===== src/rtl/lowampa_coeff_sequencer.sv =====
// lowampa_coeff_sequencer: shadow/live coefficient banks with commit, DSP flush and settle sequencing
// Ports: clk_i/rst_ni clock and async active-low reset; wr_* shadow write handshake;
// commit_i applies shadow to live coeff_o; dsp_rst_o flushes the chain; filt_valid_o marks
// settled output; busy_o high during FLUSH/SETTLE; err_o sticky out-of-range write flag.
// Optional LOWAMPA_COEFF_READBACK_EN adds rd_addr_i/rd_sel_i/rd_data_o registered readback.
module lowampa_coeff_sequencer #(
  parameter int NTAPS      = 8,
  parameter int COEFF_W    = 18,
  parameter int FLUSH_CYC  = 2,
  parameter int SETTLE_CYC = 10
) (
  input  logic                       clk_i,
  input  logic                       rst_ni,
  input  logic                       wr_valid_i,
  output logic                       wr_ready_o,
  input  logic [$clog2(NTAPS)-1:0]   wr_addr_i,
  input  logic [COEFF_W-1:0]         wr_data_i,
  input  logic                       commit_i,
  output logic [NTAPS*COEFF_W-1:0]   coeff_o,
  output logic                       dsp_rst_o,
  output logic                       filt_valid_o,
  output logic                       busy_o,
`ifdef LOWAMPA_COEFF_READBACK_EN
  output logic                       err_o,
  input  logic [$clog2(NTAPS)-1:0]   rd_addr_i,
  input  logic                       rd_sel_i,
  output logic [COEFF_W-1:0]         rd_data_o
`else
  output logic                       err_o
`endif
);
  typedef enum logic [1:0] {IDLE, FLUSH, SETTLE} state_t;
  localparam logic [5:0] F_LD = 6'(FLUSH_CYC - 1);
  localparam logic [5:0] S_LD = 6'(SETTLE_CYC == 0 ? 0 : SETTLE_CYC - 1);
  state_t state, state_n;
  logic [5:0] cnt, cnt_n;
  logic valid_n, wr_acc, wr_in, commit_go;
  logic [COEFF_W-1:0] shadow [NTAPS];
  // wr_ready_o is only high in IDLE, so an accepted write implies IDLE
  assign wr_acc    = wr_valid_i & wr_ready_o;
  assign wr_in     = int'(wr_addr_i) < NTAPS;
  assign commit_go = (state == IDLE) & commit_i;
  always_comb begin
    state_n = state;
    cnt_n   = cnt - 6'd1;
    valid_n = filt_valid_o;
    case (state)
      IDLE: begin
        cnt_n = F_LD;
        if (commit_i) begin
          state_n = FLUSH;
          valid_n = 1'b0;
        end
      end
      FLUSH: if (cnt == 6'd0) begin
        state_n = SETTLE_CYC == 0 ? IDLE : SETTLE;
        cnt_n   = S_LD;
        valid_n = SETTLE_CYC == 0;
      end
      SETTLE: if (cnt == 6'd0) begin
        state_n = IDLE;
        valid_n = 1'b1;
      end
      default: state_n = IDLE;
    endcase
  end
  // outputs are registered from the next state so they line up with the state they describe
  always_ff @(posedge clk_i or negedge rst_ni) begin
    if (!rst_ni) begin
      state        <= IDLE;
      cnt          <= '0;
      wr_ready_o   <= 1'b0;
      dsp_rst_o    <= 1'b0;
      busy_o       <= 1'b0;
      filt_valid_o <= 1'b0;
    end else begin
      state        <= state_n;
      cnt          <= cnt_n;
      wr_ready_o   <= state_n == IDLE;
      dsp_rst_o    <= state_n == FLUSH;
      busy_o       <= state_n != IDLE;
      filt_valid_o <= valid_n;
    end
  end
  always_ff @(posedge clk_i or negedge rst_ni) begin
    if (!rst_ni) begin
      for (int k = 0; k < NTAPS; k++) shadow[k] <= '0;
      coeff_o <= '0;
      err_o   <= 1'b0;
    end else begin
      if (wr_acc && wr_in) shadow[wr_addr_i] <= wr_data_i;
      // a write in the commit cycle is merged into the live bank
      if (commit_go)
        for (int k = 0; k < NTAPS; k++)
          coeff_o[k*COEFF_W +: COEFF_W] <= (wr_acc && wr_in && int'(wr_addr_i) == k) ? wr_data_i : shadow[k];
      err_o <= (wr_acc && !wr_in) | (err_o & ~commit_go);
    end
  end
`ifdef LOWAMPA_COEFF_READBACK_EN
  always_ff @(posedge clk_i or negedge rst_ni) begin
    if (!rst_ni) rd_data_o <= '0;
    else rd_data_o <= int'(rd_addr_i) >= NTAPS ? '0 :
                      rd_sel_i ? coeff_o[int'(rd_addr_i)*COEFF_W +: COEFF_W] : shadow[rd_addr_i];
  end
`endif
endmodule


===== config.mk =====
export PLATFORM = ihp-sg13g2
export DESIGN_NAME = lowampa_coeff_sequencer
export DESIGN_NICKNAME = d
export VERILOG_FILES = /design/src/rtl/lowampa_coeff_sequencer.sv
export SDC_FILE = /design/constraint.sdc
export NUM_CORES = 1
export LEC_CHECK = 0
export BUFFER_PORTS_ARGS = -buffer_cell sg13g2_buf_2
export CORE_MARGIN = 20
export CORE_UTILIZATION = 50
export DETAILED_ROUTE_END_ITERATION = 10
export HOLD_SLACK_MARGIN = 0.1
export PLACE_DENSITY = 0.85
export SLEW_MARGIN = 20
export SYNTH_ARGS = -nofsm -noshare
export SYNTH_HDL_FRONTEND = slang
export SYNTH_SLANG_ARGS = --single-unit

===== constraint.sdc =====
create_clock -name clk_i -period 1.15 [get_ports clk_i]
set_input_delay 0.23 -clock clk_i [delete_from_list [all_inputs] [get_ports clk_i]]
set_output_delay 0.23 -clock clk_i [all_outputs]
set_load 0.1 [all_outputs]

; Word level (Yosys, flattened, before mapping)
; Cells that the tools add are included.
[op_classes]
n_addsub = 1
n_lt_le_gt_ge = 2
n_eq_ne = 13
muxes = 21
n_bitwise = 5
n_reduce_logical = 16
[ops]
columns = op, n
row1 = $mux 18, 9
row2 = $bwmux 144, 1
row3 = $demux 18 s3, 1
row4 = $eq 3x3->1 const B, 4
row5 = $pmux 6 s2, 1
row6 = $logic_and 1x1->1, 9
row7 = $eq 3x2->1 const B, 2
row8 = $logic_not 6->1, 1
row9 = $mux 2, 3
row10 = $mux 6, 1
row11 = $ne 2x2->1 const B, 3
row12 = $pmux 2 s3, 1
row13 = $sub 6x1->6 const B, 1
row14 = $eq 2x1->1 const B, 2
row15 = $ge 4x4->1 const B, 1
row16 = $logic_not 2->1, 2
row17 = $lt 4x1->1 const B, 1
row18 = $not 3->4, 1
row19 = $reduce_and 4->1, 1
row20 = $and 1x1->1, 3
row21 = $eq 3x1->1 const B, 1
row22 = $logic_not 3->1, 1
row23 = $mux 1, 3
row24 = $pmux 1 s3, 1
row25 = 4 further kinds, 4
[totals]
ff_bits = 301
input_bits = 25
out_inout_bits = 149
elab_cells = 74

; Depth between registers and ports, before layout
[depth]
depth_word = 6
mapped_depth = 7
mapped_depth_nobuf = 4

; Least setup slack after synthesis
; No wires, ideal clock.
[synth_timing]
path_kind = reg2reg
startpoint = register wr_ready_o
endpoint = register coeff_o[10]
setup_ns = 0.126
arrival_time_ns = 1.379
required_ns = 1.024
setup_slack_ns = -0.355
stages_incl_launch_ff = 7
path_buffers = 2
period_less_slack_ns = 1.505
cell_sequence = dfrbpq_1 -> nand3b_1 -> nor3_2 -> buf_8 -> buf_16 -> mux2_2 -> mux2_1
[synth_via]
elab_chain_cells = 3
[synth_rtl]
columns = item, line_no
row1 = "start, declared", 15  ; output logic wr_ready_o,
row2 = "start signal, assigned", 72  ; wr_ready_o <= 1'b0;
row3 = "start signal, assigned", 79  ; wr_ready_o <= state_n == IDLE;
row4 = $and 1x1->1, 40  ; assign wr_acc = wr_valid_i & wr_ready_o;
row5 = $logic_and 1x1->1, 95  ; coeff_o[k*COEFF_W +: COEFF_W] <= (wr_acc && wr_in && int'(wr_addr_i) == k) ? wr_data_i : shadow[k];
row6 = $mux 18, 95
row7 = "end signal, assigned by index", 95
row8 = "end, declared", 19  ; output logic [NTAPS*COEFF_W-1:0] coeff_o,
; Every way passes these cells.
; A chain may end at the register's enable or synchronous reset.

; Worst setup path after layout
[layout_timing]
startpoint = register wr_ready_o
endpoint = register coeff_o[37]
; The elaborated chain is that of the path after synthesis.

==> flow_summary.toml <==
[outcome]
status = "complete, but fails checks"
violations = "setup timing"

[power_and_ir_drop]
p_total_mw = 46.0
leakagePower_nw = 1250
irDropWorstVdd_uv = 11600
p_per_area_nw_per_um2 = 1720

[die]
ioPinCount = 174
nWellTaps = 0
die_h_um = 248
rows = 54
chipWidth_um = 248
coreArea_um2 = 42300
start_util_pct = 51.0
die_area_um2 = 61400

[sta]
slew_viol_final = 0
worstMarginPinSlew_ps = 232
maxSlewHeadroom_pct = 90.7
min_period_ps = 1180
fin_crit_sh_pct = 103
drv_fanout = 0
max_freq_mhz = 846
rsz0062_at_grt = "true"
clock_skew_ps = 8.77
post-route-worst-setup-slack_ps = -32.2
hold_violations = 0
fin_hold_ws_ps = 139
setup_violations = 33

[final_layout]
final_area_um2 = 26700
diodes = 0
final-seq-area_um2 = 14700
drive_gt1_share_pct = 37.9
syn_to_final_growth_pct = 23.6
fillCellCount = 1773
nets = 1077
multi_input_area_um2 = 5800

[critical_path]
cp.buffers_inverters = 3
cp-end-kind = "register"
critPathKind = "register to register"
cp-start-kind = "register"
rrSetupSlack_ps = -30
cp_top_family = "buffers and inverters"
crit_path_max_fanout = 8
slowest_delay_ps = 220
path_cells = "nand3b_1 -> buf_4 -> nor3_2 -> buf_2 -> buf_8 -> mux2_2 -> mux2_1"
slowest_stage = "dfrbpq_2"
cp.arrival_ps = 1370
cp_data_required_time_ps = 1330

[route]
vias = 6565
drtIter0Drc = 228
wire_per_inst_um = 37.3
ant_nets = 0
first_pass_iters = 4
vias_per_cell = 6.23
drc = 0
totalWireLength_mm = 39.2

[logic_synthesis]
netlist_area_um2 = 21600
synth.avg_cell_area_um2 = 31.4
synth_flop_cell = "dfrbpq_1"
ys_types = 25
yosys-top-cells-area = "dfrbpq_1 68%, mux2_1 18%, mux2_2 6.7%, buf_8 3.1%, buf_16 0.84%"
synth_top_area_cell = "dfrbpq_1"
yosysSeqAreaShare_pct = 68.1
yosysWarnings = 1
synth-seq-cells = 300
synthCells = 688
synth_nets = 713
synth_top_area_share_pct = 68.1

[clock_network]
cts_max_level = 3
clkTransAtPathRegs_ps = 20
cts_tree = "built"
hold_buffers = 0
ctsLongestPathBuffers = 3
cts_made_buffers = 47
cts-root-buf = "buf_8"
clk_latency_ps = 300
cts.sinks = 300

[placed_design]
io_buffers = 173
dp.final_hpwl_mm = 28.9
gp_congestion = 0.543
post-place-ws_ps = -202
placed_area_um2 = 24000

[global_route]
grt_max_degree = 9
gr-total-overflow = 0
first_global_vias = 7450
grt_pass1_wl_mm = 58.4
grt_usage_pct = 8.32
grt_antenna_before_repair = 0

[hold_path]
hp-class = "input pin to register"

[flow_run]
cap_violations = 0
-- per-stage QoR --
| stage | TNS (ps) | util, % | instances |
|---|---|---|---|
| 2_1_floorplan | -11450 | - | 688 |
| 6_report | -494 | 63.1 | 1053 |
| 4_1_cts | -2400 | 62.5 | 1038 |
| 3_3_place_gp | -9350 | 56.6 | 949 |
| 3_5_place_dp | -11580 | 56.7 | 950 |
| 5_1_grt | -9470 | 63.1 | 1053 |
-- placed cells by master, fill, tap and decap left out, types with 4 or more instances in the layout --
master,n
nor2_1,4
inv_1,5
mux2_2,73
buf_8,43
dfrbpq_1,298
buf_16,52
mux2_1,215
nor3_2,4
buf_1,100
a21oi_1,4
buf_4,11
o21ai_1,7
buf_2,210
nand3_1,4
nand2_1,5
-- logic make-up (layout without fill, tap and decap cells) --
| kind of cell | Yosys count | after routing | synth area share (%) |
|---|---|---|---|
| flops | 300 | 300 | 68.1 |
| xor+xnor | 2 | 2 | 0.134 |
| mux | 288 | 288 | 24.8 |
| buf+inv | 57 | 422 | 5.12 |
| simple gates | 28 | 28 | 1.34 |
| compound gates | 13 | 13 | 0.563 |
-- cell usage after synthesis (2+ instances only) --
| cell type | n |
|---|---|
| buf_1 | 6 |
| mux2_2 | 72 |
| nor2_1 | 5 |
| buf_16 | 4 |
| nand2_1 | 5 |
| and2_1 | 2 |
| mux2_1 | 216 |
| dfrbpq_1 | 300 |
| nor3_2 | 4 |
| buf_2 | 2 |
| xor2_1 | 2 |
| o21ai_1 | 7 |
| a21oi_1 | 4 |
| inv_1 | 5 |
| buf_8 | 28 |
| nand3_1 | 4 |
| buf_4 | 12 |
| a22oi_1 | 2 |
| or3_1 | 2 |
-- flip-flops by register name, indices dropped and copies added (netlist names) --
signal,flops
busy_o,1
cnt,6
coeff_o,144
err_o,1
filt_valid_o,1
shadow,144
state,2
wr_ready_o,1
-- final cells by class --
class	count	share of cell area (%)
inverters	5	0.102
flip-flops and latches	300	55.1
clock buffers	49	7.59
repair buffers	367	15.5
clock inverters	1	0.0408
multi-input cells	331	21.7
-- worst register-to-register path, stage by stage (launching register included) --
cell,delay (ps)
dfrbpq_2,220
nand3b_1,110
buf_4,110
nor3_2,120
buf_2,120
buf_8,90
mux2_2,190
mux2_1,120
-- metal layers --
metal / vias up / global-route usage [%] / share of wire [%] / wire (um)
Metal4: 0 / 0 / 0.63 / 249
Metal2: 3134 / 20.1 / 53 / 20900
Metal5: - / 0 / 0 / 0
Metal3: 29 / 13.9 / 46 / 18100
Metal1: 3402 / - / - / -
-- where the power goes --
group          internal, mW  switching (mW)  total (mW)
combinational          5.32            10.0        15.4
clock                  5.62            2.92        8.54
sequential             20.7            1.37        22.1
-- final timing paths --
path | from | endpoint | cells after the start
worst min-delay path | commit_i | state[0] | 3
worst max-delay path | wr_ready_o | coeff_o[37] | 7
min in group asynchronous | rst_ni | coeff_o[26] | 1
worst min register to register | err_o | err_o | 1
max in group asynchronous | rst_ni | coeff_o[133] | 5
worst max register to register | wr_ready_o | coeff_o[37] | 7
-- what timing repair did --
item | 4_1_cts | 5_1_grt
gates resized for setup | 17 | 24
endpoints found under the hold margin | 0 | 0
setup buffers | 38 | 17
pin swaps | 6 | 4
setup endpoints to repair | 138 | 174
Power figures use the tool's default switching activity.
